--- config.mk ---
export PLATFORM = asap7
export DESIGN_NAME = exec_mem_arbiter
export DESIGN_NICKNAME = d
export VERILOG_FILES = /design/src/rtl/exec_mem_arbiter.sv
export SDC_FILE = /design/constraint.sdc
export NUM_CORES = 1
export LEC_CHECK = 0
export BUFFER_PORTS_ARGS = -buffer_cell BUFx4_ASAP7_75t_R
export CAP_MARGIN = 20
export CORE_AREA = 1 1 18.4 18.6
export CORNER = TC
export DETAILED_ROUTE_END_ITERATION = 6
export DIE_AREA = 0 0 19.4 19.6
export PLACE_DENSITY = 0.75
export RECOVER_POWER = 50
export SYNTH_ARGS = -nofsm -noshare
export SYNTH_HDL_FRONTEND = slang
export SYNTH_SLANG_ARGS = --single-unit
--- constraint.sdc ---
# times in ps, capacitances in fF
create_clock -name clk -period 335 [get_ports clk]
set_clock_uncertainty 15 [all_clocks]
set_input_delay 16.75 -clock clk [delete_from_list [all_inputs] [get_ports clk]]
set_output_delay 16.75 -clock clk [all_outputs]
set_load 1 [all_outputs]
--- src/rtl/exec_mem_arbiter.sv ---
// Shares one memory port between instruction fetch and execute-stage load/store traffic.
// Define ARB_TIMEOUT_EN to abort a read whose response has not arrived after TIMEOUT cycles.
module exec_mem_arbiter #(
  parameter int ADDR_W       = 32,
  parameter int DATA_W       = 32,
  parameter int MASK_W       = 8,
  parameter int STARVE_LIMIT = 4,
  parameter int TIMEOUT      = 16
) (
  input  logic              clk,
  input  logic              reset,
  // execute stage
  input  logic              ex_write_in,
  input  logic              ex_read_in,
  input  logic [ADDR_W-1:0] ex_addr_in,
  input  logic [DATA_W-1:0] ex_data_in,
  input  logic [MASK_W-1:0] ex_mask_in,
  output logic              ex_busy_out,
  output logic              ex_overflow_out,
  output logic              ex_rvalid_out,
  output logic [DATA_W-1:0] ex_rdata_out,
  // fetch stage
  input  logic              if_req_in,
  input  logic [ADDR_W-1:0] if_addr_in,
  output logic              if_gnt_out,
  output logic              if_rvalid_out,
  output logic [DATA_W-1:0] if_rdata_out,
  // memory port
  output logic              mem_req_out,
  output logic              mem_we_out,
  output logic [ADDR_W-1:0] mem_addr_out,
  output logic [DATA_W-1:0] mem_wdata_out,
  output logic [MASK_W-1:0] mem_mask_out,
  input  logic              mem_ready_in,
  input  logic              mem_rvalid_in,
  input  logic [DATA_W-1:0] mem_rdata_in,
  output logic              timeout_out
);

  if (STARVE_LIMIT < 1 || STARVE_LIMIT > 15 || TIMEOUT < 1) begin : g_param_check
    $error("exec_mem_arbiter: STARVE_LIMIT must be 1..15 and TIMEOUT at least 1");
  end

  typedef enum logic [1:0] {
    IDLE,
    REQ,
    WAIT_RESP
  } state_t;

  localparam logic [3:0] STARVE_MAX = 4'(STARVE_LIMIT);

  state_t r_state;
  state_t w_state_next;

  logic              r_slot_valid;
  logic              r_slot_we;
  logic [ADDR_W-1:0] r_slot_addr;
  logic [DATA_W-1:0] r_slot_data;
  logic [MASK_W-1:0] r_slot_mask;
  logic              r_overflow;
  logic [3:0]        r_starve;

  logic              r_owner_fetch;
  logic              r_mem_req;
  logic              r_mem_we;
  logic [ADDR_W-1:0] r_mem_addr;
  logic [DATA_W-1:0] r_mem_wdata;
  logic [MASK_W-1:0] r_mem_mask;
  logic              r_if_gnt;
  logic              r_if_rvalid;
  logic [DATA_W-1:0] r_if_rdata;
  logic              r_ex_rvalid;
  logic [DATA_W-1:0] r_ex_rdata;
  logic              r_timeout;

  logic w_ex_pulse;
  logic w_starved;
  logic w_data_grant;
  logic w_fetch_grant;
  logic w_accept;
  logic w_resp;
  logic w_timeout_hit;

  assign w_ex_pulse    = ex_write_in | ex_read_in;
  // Fetch overrides a pending data request only once data has won STARVE_LIMIT times in a row.
  assign w_starved     = (r_starve == STARVE_MAX) && if_req_in;
  assign w_data_grant  = (r_state == IDLE) && r_slot_valid && !w_starved;
  assign w_fetch_grant = (r_state == IDLE) && if_req_in && !w_data_grant;
  assign w_accept      = (r_state == REQ) && mem_ready_in;
  assign w_resp        = (r_state == WAIT_RESP) && mem_rvalid_in;

`ifdef ARB_TIMEOUT_EN
  localparam int TCNT_W = $clog2(TIMEOUT + 1);

  logic [TCNT_W-1:0] r_tcnt;

  assign w_timeout_hit = (r_state == WAIT_RESP) && !mem_rvalid_in &&
                         (r_tcnt == TCNT_W'(TIMEOUT - 1));

  always_ff @(posedge clk or negedge reset) begin
    if (!reset) begin
      r_tcnt <= '0;
    end else if (r_state != WAIT_RESP) begin
      r_tcnt <= '0;
    end else if (!w_timeout_hit) begin
      r_tcnt <= r_tcnt + 1'b1;
    end
  end
`else
  assign w_timeout_hit = 1'b0;
`endif

  // NOTE: state registers use non-blocking assignments so every flop samples pre-edge values.
  always_ff @(posedge clk or negedge reset) begin
    if (!reset) begin
      r_state <= IDLE;
    end else begin
      r_state <= w_state_next;
    end
  end

  always_comb begin
    w_state_next = r_state;
    unique case (r_state)
      IDLE:      if (w_data_grant || w_fetch_grant) w_state_next = REQ;
      REQ:       if (mem_ready_in) w_state_next = r_mem_we ? IDLE : WAIT_RESP;
      WAIT_RESP: if (mem_rvalid_in || w_timeout_hit) w_state_next = IDLE;
      default:   w_state_next = IDLE;
    endcase
  end

  // A pulse may land on the edge the slot is granted away; otherwise a full slot drops it.
  always_ff @(posedge clk or negedge reset) begin
    if (!reset) begin
      r_slot_valid <= 1'b0;
      r_slot_we    <= 1'b0;
      r_slot_addr  <= '0;
      r_slot_data  <= '0;
      r_slot_mask  <= '0;
      r_overflow   <= 1'b0;
    end else if (w_ex_pulse) begin
      if (!r_slot_valid || w_data_grant) begin
        r_slot_valid <= 1'b1;
        r_slot_we    <= ex_write_in;
        r_slot_addr  <= ex_addr_in;
        r_slot_data  <= ex_data_in;
        r_slot_mask  <= ex_mask_in;
      end else begin
        r_overflow   <= 1'b1;
      end
    end else if (w_data_grant) begin
      r_slot_valid <= 1'b0;
    end
  end

  always_ff @(posedge clk or negedge reset) begin
    if (!reset) begin
      r_starve <= '0;
    end else if (w_fetch_grant) begin
      r_starve <= '0;
    end else if (w_data_grant) begin
      if (!if_req_in) begin
        r_starve <= '0;
      end else if (r_starve != STARVE_MAX) begin
        r_starve <= r_starve + 1'b1;
      end
    end
  end

  always_ff @(posedge clk or negedge reset) begin
    if (!reset) begin
      r_owner_fetch <= 1'b0;
      r_mem_req     <= 1'b0;
      r_mem_we      <= 1'b0;
      r_mem_addr    <= '0;
      r_mem_wdata   <= '0;
      r_mem_mask    <= '0;
      r_if_gnt      <= 1'b0;
      r_if_rvalid   <= 1'b0;
      r_if_rdata    <= '0;
      r_ex_rvalid   <= 1'b0;
      r_ex_rdata    <= '0;
      r_timeout     <= 1'b0;
    end else begin
      r_if_gnt    <= 1'b0;
      r_if_rvalid <= 1'b0;
      r_ex_rvalid <= 1'b0;
      r_timeout   <= w_timeout_hit;

      if (w_data_grant) begin
        r_owner_fetch <= 1'b0;
        r_mem_req     <= 1'b1;
        r_mem_we      <= r_slot_we;
        r_mem_addr    <= r_slot_addr;
        r_mem_wdata   <= r_slot_we ? r_slot_data : '0;
        r_mem_mask    <= r_slot_we ? r_slot_mask : '0;
      end else if (w_fetch_grant) begin
        r_owner_fetch <= 1'b1;
        r_mem_req     <= 1'b1;
        r_mem_we      <= 1'b0;
        r_mem_addr    <= if_addr_in;
        r_mem_wdata   <= '0;
        r_mem_mask    <= '0;
      end else if (w_accept) begin
        r_mem_req     <= 1'b0;
        r_if_gnt      <= r_owner_fetch;
      end

      // A timed-out read still completes toward its owner, with zero data.
      if (w_resp || w_timeout_hit) begin
        if (r_owner_fetch) begin
          r_if_rvalid <= 1'b1;
          r_if_rdata  <= w_resp ? mem_rdata_in : '0;
        end else begin
          r_ex_rvalid <= 1'b1;
          r_ex_rdata  <= w_resp ? mem_rdata_in : '0;
        end
      end
    end
  end

  assign ex_busy_out     = r_slot_valid;
  assign ex_overflow_out = r_overflow;
  assign ex_rvalid_out   = r_ex_rvalid;
  assign ex_rdata_out    = r_ex_rdata;
  assign if_gnt_out      = r_if_gnt;
  assign if_rvalid_out   = r_if_rvalid;
  assign if_rdata_out    = r_if_rdata;
  assign mem_req_out     = r_mem_req;
  assign mem_we_out      = r_mem_we;
  assign mem_addr_out    = r_mem_addr;
  assign mem_wdata_out   = r_mem_wdata;
  assign mem_mask_out    = r_mem_mask;
  assign timeout_out     = r_timeout;

endmodule

==> results of run 1 <==
[timing repair]
item	4_1_cts	5_1_grt
endpoints found under the hold margin	404	87
hold buffers	321	227
setup buffers	0	0
[final cells by class]
| class | instances | area [sq um] |
|---|---|---|
| Timing Repair Buffer | 860 | 72.1 |
| Clock buffer | 45 | 6.87 |
| Multi-Input combinational cell | 413 | 46.0 |
| Fill cell | 1172 | 65.2 |
| Inverter | 258 | 11.3 |
| Tie cell | 224 | 9.80 |
| Tap cell | 128 | 3.73 |
| Sequential cell | 223 | 84.5 |
[registers in the layout, indices dropped and copies added (netlist names), 2 cells and up]
register and flops:
mem_addr_out 32, if_rdata_out 32, r_slot_mask 8, r_slot_data 32
mem_mask_out 8, r_slot_addr 32, r_state 2, r_starve 4
mem_wdata_out 32, ex_rdata_out 32
[cell usage after synthesis]
library cell  number  area [sq um]
AND2x2             1        0.0875
AND2x4             2         0.292
AND3x1             5         0.437
AND4x1             3         0.306
AND5x1             1         0.117
AO21x1            71          6.21
AO21x2            68          6.94
AO221x1            1         0.146
AO31x2             1         0.233
AO32x1            44          5.13
AOI21x1            3         0.350
AOI221x1          32          6.53
BUFx2             53          3.86
BUFx3             13          1.14
BUFx4f             3         0.350
BUFx6f             9          1.31
DFFASRHQNx1      223          84.5
INVx1            256          11.2
INVx2              2         0.117
NAND2x1            2         0.175
NAND3x1            1         0.160
NOR2x1            64          5.60
OA211x2          104          12.1
OA21x2             2         0.204
OA31x2             1         0.219
OAI21x1            2         0.233
OR2x2              2         0.175
OR3x1              2         0.175
TIEHIx1            1        0.0437
TIELOx1            1        0.0437
XNOR2x2            1         0.160
[layout by cell type (no fill, tap or decap), types with 2 or more instances in the layout]
cell / synthesis / routed
OA21x2: 2 / 2
AND2x4: 2 / 2
INVx2: 2 / 2
DFFASRHQNx1: 223 / 223
BUFx6f: 9 / 11
AND4x1: 3 / 3
BUFx8: 0 / 33
AO21x2: 68 / 69
AO21x1: 71 / 70
TIEHIx1: 1 / 223
INVx1: 256 / 256
BUFx2: 53 / 561
NAND2x1: 2 / 2
AND3x1: 5 / 5
BUFx3: 13 / 10
OR2x2: 2 / 2
AOI221x1: 32 / 32
OAI21x1: 2 / 2
OA211x2: 104 / 104
BUFx10: 0 / 2
AO32x1: 44 / 44
OR3x1: 2 / 2
AOI21x1: 3 / 3
NOR2x1: 64 / 64
BUFx4: 0 / 288
[where the power goes]
part	internal, uW	switching, uW	total (uW)
clock	381	279	660
sequential	1290	235	1530
combinational	1190	978	2170
total	2870	1490	4360
[how the worst max path moves through the flow]
stage	startpoint	end	slack (ps)	depth (start not counted)
2_1_floorplan	r_state[0]$_DFFE_PN0P_	r_slot_addr[28]$_DFFE_PN0P_	50	5
3_3_place_gp	r_starve[0]$_DFFE_PN0P_	r_starve[3]$_DFFE_PN0P_	46	5
3_5_place_dp	r_state[0]$_DFFE_PN0P_	r_starve[3]$_DFFE_PN0P_	44	5
4_1_cts	r_state[0]$_DFFE_PN0P_	r_starve[3]$_DFFE_PN0P_	23	6
5_1_grt	r_state[0]$_DFFE_PN0P_	r_starve[3]$_DFFE_PN0P_	13	6
6_report	r_state[0]$_DFFE_PN0P_	r_starve[3]$_DFFE_PN0P_	21	6
[stage by stage]
| stage | hold slack [ps] | std cells | worst slack [ps] | power (uW) |
|---|---|---|---|---|
| detailed placement | 15.2 | 1558 | 43.6 | 3370 |
| finish | 3.64 | 2151 | 20.8 | 4360 |
| global route | -0.870 | 2151 | 12.9 | 4480 |
| floorplan | -19.4 | 1196 | 50.3 | 2790 |
| global placement | 12.8 | 1558 | 46.3 | 3340 |
| CTS | -47.0 | 1924 | 23.3 | 4180 |
[cells by family after synthesis]
logic type / share of synthesized area
buffers and inverters: 0.121
AOI/OAI and AO/OA: 0.258
DFF: 0.569
and+or+nand+nor: 0.0506
other: 0.000589
xor gates and xnor gates: 0.00108
[critical path, stage by stage, from the launching register on]
cell	delay, ps
DFFASRHQNx1	80
AND2x4	30
OA31x2	37
AND2x4	37
BUFx6f	35
AO32x1	31
BUFx2	19
[layer usage]
| layer | track usage | part of all wire | vias up |
|---|---|---|---|
| M6 | 0 | 0 | 0 |
| M7 | 0 | 0 | - |
| M5 | 0.0374 | 0.047 | 2 |
| M2 | 0.269 | 0.29 | 7542 |
| M4 | 0.0462 | 0.14 | 203 |
| M1 | - | - | 5046 |
| M3 | 0.265 | 0.52 | 1362 |
==> metrics.cfg, run 1 <==
[hold_path]
holdPathEnd = mem_req_out$_DFFE_PN0P_
hold_start = mem_ready_in
worstHoldPathType = in -> reg
worstHoldPathCells = 6

[floorplanning]
core_area_sq_um = 300
rows = 64
start_util = 0.496
die_area_sq_um = 380
ios = 287
die_w_um = 19.4
die_h_um = 19.6

[worst_setup_path]
r2r_end = r_starve[3]$_DFFE_PN0P_
worstPathRequired_ps = 399
critical_path_class = reg -> reg
startpoint_type = flop
reg2reg_depth = 6
r2r-start = r_state[0]$_DFFE_PN0P_
rrSetupSlack_ps = 21
critical_path_peak_fanout = 29
cp-end-kind = flop
critPathArrivalTime_ps = 378

[finish]
stdcell_area_sq_um = 234
layout.nets = 2150
drive_gt1_frac = 0.539
antenna_cells = 0
syn2layout_area_growth_pct = 57.7
postLayoutCoreUtil = 0.782

[routing]
first_pass_iters = 4
postRouteAntennaNets = 0
m4WireLength_um = 629
m2Wirelength_um = 1340
wl_per_cell_um = 2.14
dr.first_iter.drc_count = 517
wl_um = 4600
viasPerCell = 6.58
routed-via-count = 14155
drc = 0
wl_m3_um = 2410

[sta]
tightest_slew_ps = 409
hold_violations = 0
setup_tns_ps = 0
rsz0062_at_grt = false
setup_violations = 0
slew_viol_final = 80
fin_crit_ps = 314
layout_worst_path_cycle_share = 0.938
fmax_mhz = 3180
slew_headroom = -0.279

[run_status]
violations = slew limit
status = complete, but fails checks

[placed_design]
port_buffers = 285
placed_cell_area_sq_um = 188
routabilityCongestion = 0.560
dpl.hpwl_um = 2470

[run]
drv_cap = 0

[global_route]
grt_pass1_wl_um = 6270
grt.overflow.total = 0
grt_max_degree = 86
track_usage = 0.126
grt_pass1_vias = 12039

[power_and_ir_drop]
powerDensity_nw_per_um2 = 18600
p_leak_uw = 0.172
ir_drop_uv = 5690

[logic_synthesis]
ys_warn_count = 1
synth_cells = 974
ys_types = 31
ys_ff_latch = 223
netlist_area_sq_um = 149
ys_seq_area_frac = 0.569
syn_area_per_cell_sq_um = 0.153

[cts]
clk_pin_slew_ps = 16
cts.path.max_buffers = 3
numCtsBuffers = 27
cts_tree = done
root_buffer = BUFx4
cts.sinks = 223
clk_latency_ps = 99
htreeDepth = 1

Power figures use the tool's default switching activity.
==> run 2, diff against run 1 <==
Settings changed: ABC_AREA set to 1, CORE_AREA 1 1 18.4 18.6 to 1 1 19.3 19.5, DIE_AREA 0 0 19.4 19.6 to 0 0 20.3 20.5.
==> run 2 against run 1 <==
  * The run ends with slew limit, setup timing unresolved
  * Final cell count is 16% higher
  * Global-route usage is 0.79 points lower
  * Worst hold slack better by 1.3 ps
  * Combinational power is 38% higher
  * Die area is 9.4% higher
  * Final area is 14% higher
  * Synthesized area is 11% higher
==> metrics.cfg, run 2 <==
[sta]
slew_viol_final = 80  ; unchanged
layout_worst_path_cycle_share = 1.01  ; +0.0699
hold_ws_ps = 4.91  ; +1.27 ps
setup_violations = 6  ; +6
tightest_slew_ps = 367  ; -42.5 ps
slew_headroom = -0.147  ; +0.133
fin_ws_ps = -2.66  ; -23.4 ps
rsz0062_at_grt = true
hold_violations = 0  ; unchanged
fmax_mhz = 2960  ; -6.9%
fin_crit_ps = 338  ; +23.4 ps

[logic_synthesis]
ys_seq_area_frac = 0.510  ; -0.0584
synth-adder-area-share = 0  ; unchanged
synth_top_area_cell = DFFASRHQNx1
post-synth-top-count-cell = DFFASRHQNx1
synth_flop_cell = DFFASRHQNx1
syn_area_per_cell_sq_um = 0.149  ; -2.2%
ys_types = 25  ; -19%
synth-simple-area-share = 0.227  ; +0.177
synth_compound_area_frac = 0.162  ; -0.0955
ys_ff_latch = 223  ; unchanged
synth.area.top_cells = DFFASRHQNx1, NAND2x2, INVx1, AO21x1, OAI21x1
ys_warn_count = 1  ; unchanged
synthTopCellsByCount = DFFASRHQNx1, INVx1, NAND2x2
ys_async_sr_fraction = 1.00  ; unchanged
synth_comb_area_leader = simple AND/OR/NAND/NOR gates
netlist_area_sq_um = 166  ; +11%
synth_cells = 1110  ; +14%
netlist.area_leader.share = 0.510  ; -0.0584
synth_xor_area_frac = 0.00194  ; +0.000858

[worst_setup_path]
critPathArrivalTime_ps = 402  ; +24 ps
cp-startpoint = r_starve[3]$_DFFE_PN0P_
cp_slowest_cell = DFFASRHQNx1
crit_family = buffers and inverters
worstPathCellList = BUFx3, NAND2x1, NOR2x1, NAND2x1, AOI21x1, BUFx6f, OAI21x1, NAND2x2, BUFx2
critical_path_peak_fanout = 41  ; +41%
cpMostUsedCell = NAND2x1
startpoint_type = flop
cp-end-kind = flop
critical_path_class = reg -> reg
r2r-start = r_starve[3]$_DFFE_PN0P_
critPathBufInv = 3  ; +1
reg2reg_depth = 9  ; +3
slowest_delay_ps = 76  ; -4 ps
worstPathRequired_ps = 399  ; about the same
crit_cells = 9  ; +3

[run_status]
status = complete, but fails checks
violations = slew limit, setup timing

[finish]
layout_common_cells = BUFx2, BUFx4, DFFASRHQNx1, TIEHIx1, INVx1
syn2layout_area_growth_pct = 61.1
postLayoutCoreUtil = 0.796  ; +0.0137
fin_cells = 2503  ; +16%
drive_gt1_frac = 0.558  ; +0.0193
final_common_cell = BUFx2
layout.nets = 2498  ; +16%
antenna_cells = 0  ; unchanged

[placed_design]
port_buffers = 285  ; unchanged
dpl.hpwl_um = 2520  ; +2.0%
dp_cells = 1711  ; +9.8%
routabilityCongestion = 0.583  ; +4.1%

[routing]
first_pass_iters = 4  ; unchanged
viasPerCell = 6.13  ; -6.8%
wl_m3_um = 2720  ; +13%
m4WireLength_um = 657  ; +4.5%
wl_per_cell_um = 2.02  ; -5.4%
routed-via-count = 15345  ; +8.4%
m2Wirelength_um = 1470  ; +9.5%
drc = 0  ; unchanged
postRouteAntennaNets = 0  ; unchanged
wl_um = 5060  ; +10%
dr.first_iter.drc_count = 336  ; -35%

[cts]
cts.path.max_buffers = 3  ; unchanged
numCtsBuffers = 27  ; unchanged
cts.sinks = 223  ; unchanged
htreeDepth = 1  ; unchanged
cts_tree = done
clk_pin_slew_ps = 16  ; about the same
root_buffer = BUFx4
clk_latency_ps = 100  ; about the same

[power_and_ir_drop]
powerDensity_nw_per_um2 = 18600  ; about the same
total_power_uw = 4960  ; +14%
ir_drop_uv = 7430  ; +31%
p_leak_uw = 0.210  ; +22%

[hold_path]
worstHoldPathCells = 7  ; +1
worstHoldPathType = in -> reg
hold_start = ex_data_in[13]

[global_route]
track_usage = 0.118  ; -0.00793
grt_pass1_wl_um = 6400  ; +2.0%
grt_pass1_vias = 12758  ; +6.0%
grt.overflow.total = 0  ; unchanged
grt_max_degree = 80  ; -7.0%

[floorplanning]
die_area_sq_um = 416  ; +9.4%
start_util = 0.494  ; -0.00194
ios = 287  ; unchanged
die_h_um = 20.5  ; +4.6%
rows = 68  ; +6.3%
core_area_sq_um = 335  ; +12%
die_w_um = 20.3  ; +4.6%

[run]
drv_cap = 0  ; unchanged

[run 2: cell count changes after synthesis, moves of 34 or more]
cell and change:
AND3x1 +61, AND2x2 +73, NAND2x1 +45, AO21x1 +37, OA211x2 -104, NOR2x1 -57, AO21x2 -68, OAI21x1 +74
AOI21x1 +65, INVx1 -34, AO32x1 -43, NAND2x2 +140
[run 2: routing by layer]
metal	GRT usage	vias to the layer above	part of all wire
M7	0.00124	-	0
M6	0	2	0
M5	0.0267	2	0.041
M4	0.0366	219	0.13
M3	0.249	1299	0.54
M2	0.264	8180	0.29
M1	-	5643	-
[run 2: worst paths after layout]
| path | end | slack (ps) |
|---|---|---|
| setup / recovery | r_slot_mask[1]$_DFFE_PN0P_ | -3 |
| setup reg to reg | r_slot_mask[1]$_DFFE_PN0P_ | -3 |
| min in group asynchronous | mem_wdata_out[11]$_DFFE_PN0P_ | 20 |
| hold reg to reg | mem_req_out$_DFFE_PN0P_ | 42 |
| max in group asynchronous | ex_rdata_out[6]$_DFFE_PN0P_ | 142 |
| hold / removal | r_slot_data[13]$_DFFE_PN0P_ | 5 |
[run 2: kinds of logic (layout without fill, tap and decap cells)]
kind of cell,after synthesis,in the layout
other,2,224
XOR/XNOR,2,2
buffers and inverters,290,1325
AND/OR/NAND/NOR,336,336
flip-flops,223,223
AO/OA/AOI/OAI,257,257
[run 2: area by class of cell]
type	count	area (sq um)
Tap cell	136	3.97
Multi-Input combinational cell	595	64.9
Inverter	225	9.89
Tie cell	224	9.80
Clock inverter	1	0.0729
Clock buffer	40	5.79
Sequential cell	223	84.5
Timing Repair Buffer	1059	87.9
Fill cell	1214	68.3
[run 2: per-stage QoR]
step | setup WS [ps] | area, sq um | TNS, ps
after floorplan | 55.4 | 175 | 0
after global placement | 42.0 | 206 | 0
after detailed placement | 38.0 | 206 | 0
after CTS | 3.16 | 237 | 0
after global routing | -9.01 | 267 | -136
final | -2.66 | 267 | -6.92
[run 2: report_power, final]
part	switching [uW]	total, uW	internal [uW]
Sequential	140	1380	1240
Combinational	1530	2990	1460
Clock	277	597	319
[run 2: timing repair]
action	in CTS	in global routing
setup buffers	0	12
hold buffers	351	385
hold endpoints to repair	402	178
setup endpoints to repair	0	53
[run 2: worst min-delay path, stage by stage]
cell and delay, ps:
BUFx2 15, BUFx4 24, BUFx2 21, NAND2x2 11, BUFx2 19, NAND2x2 8
BUFx2 18
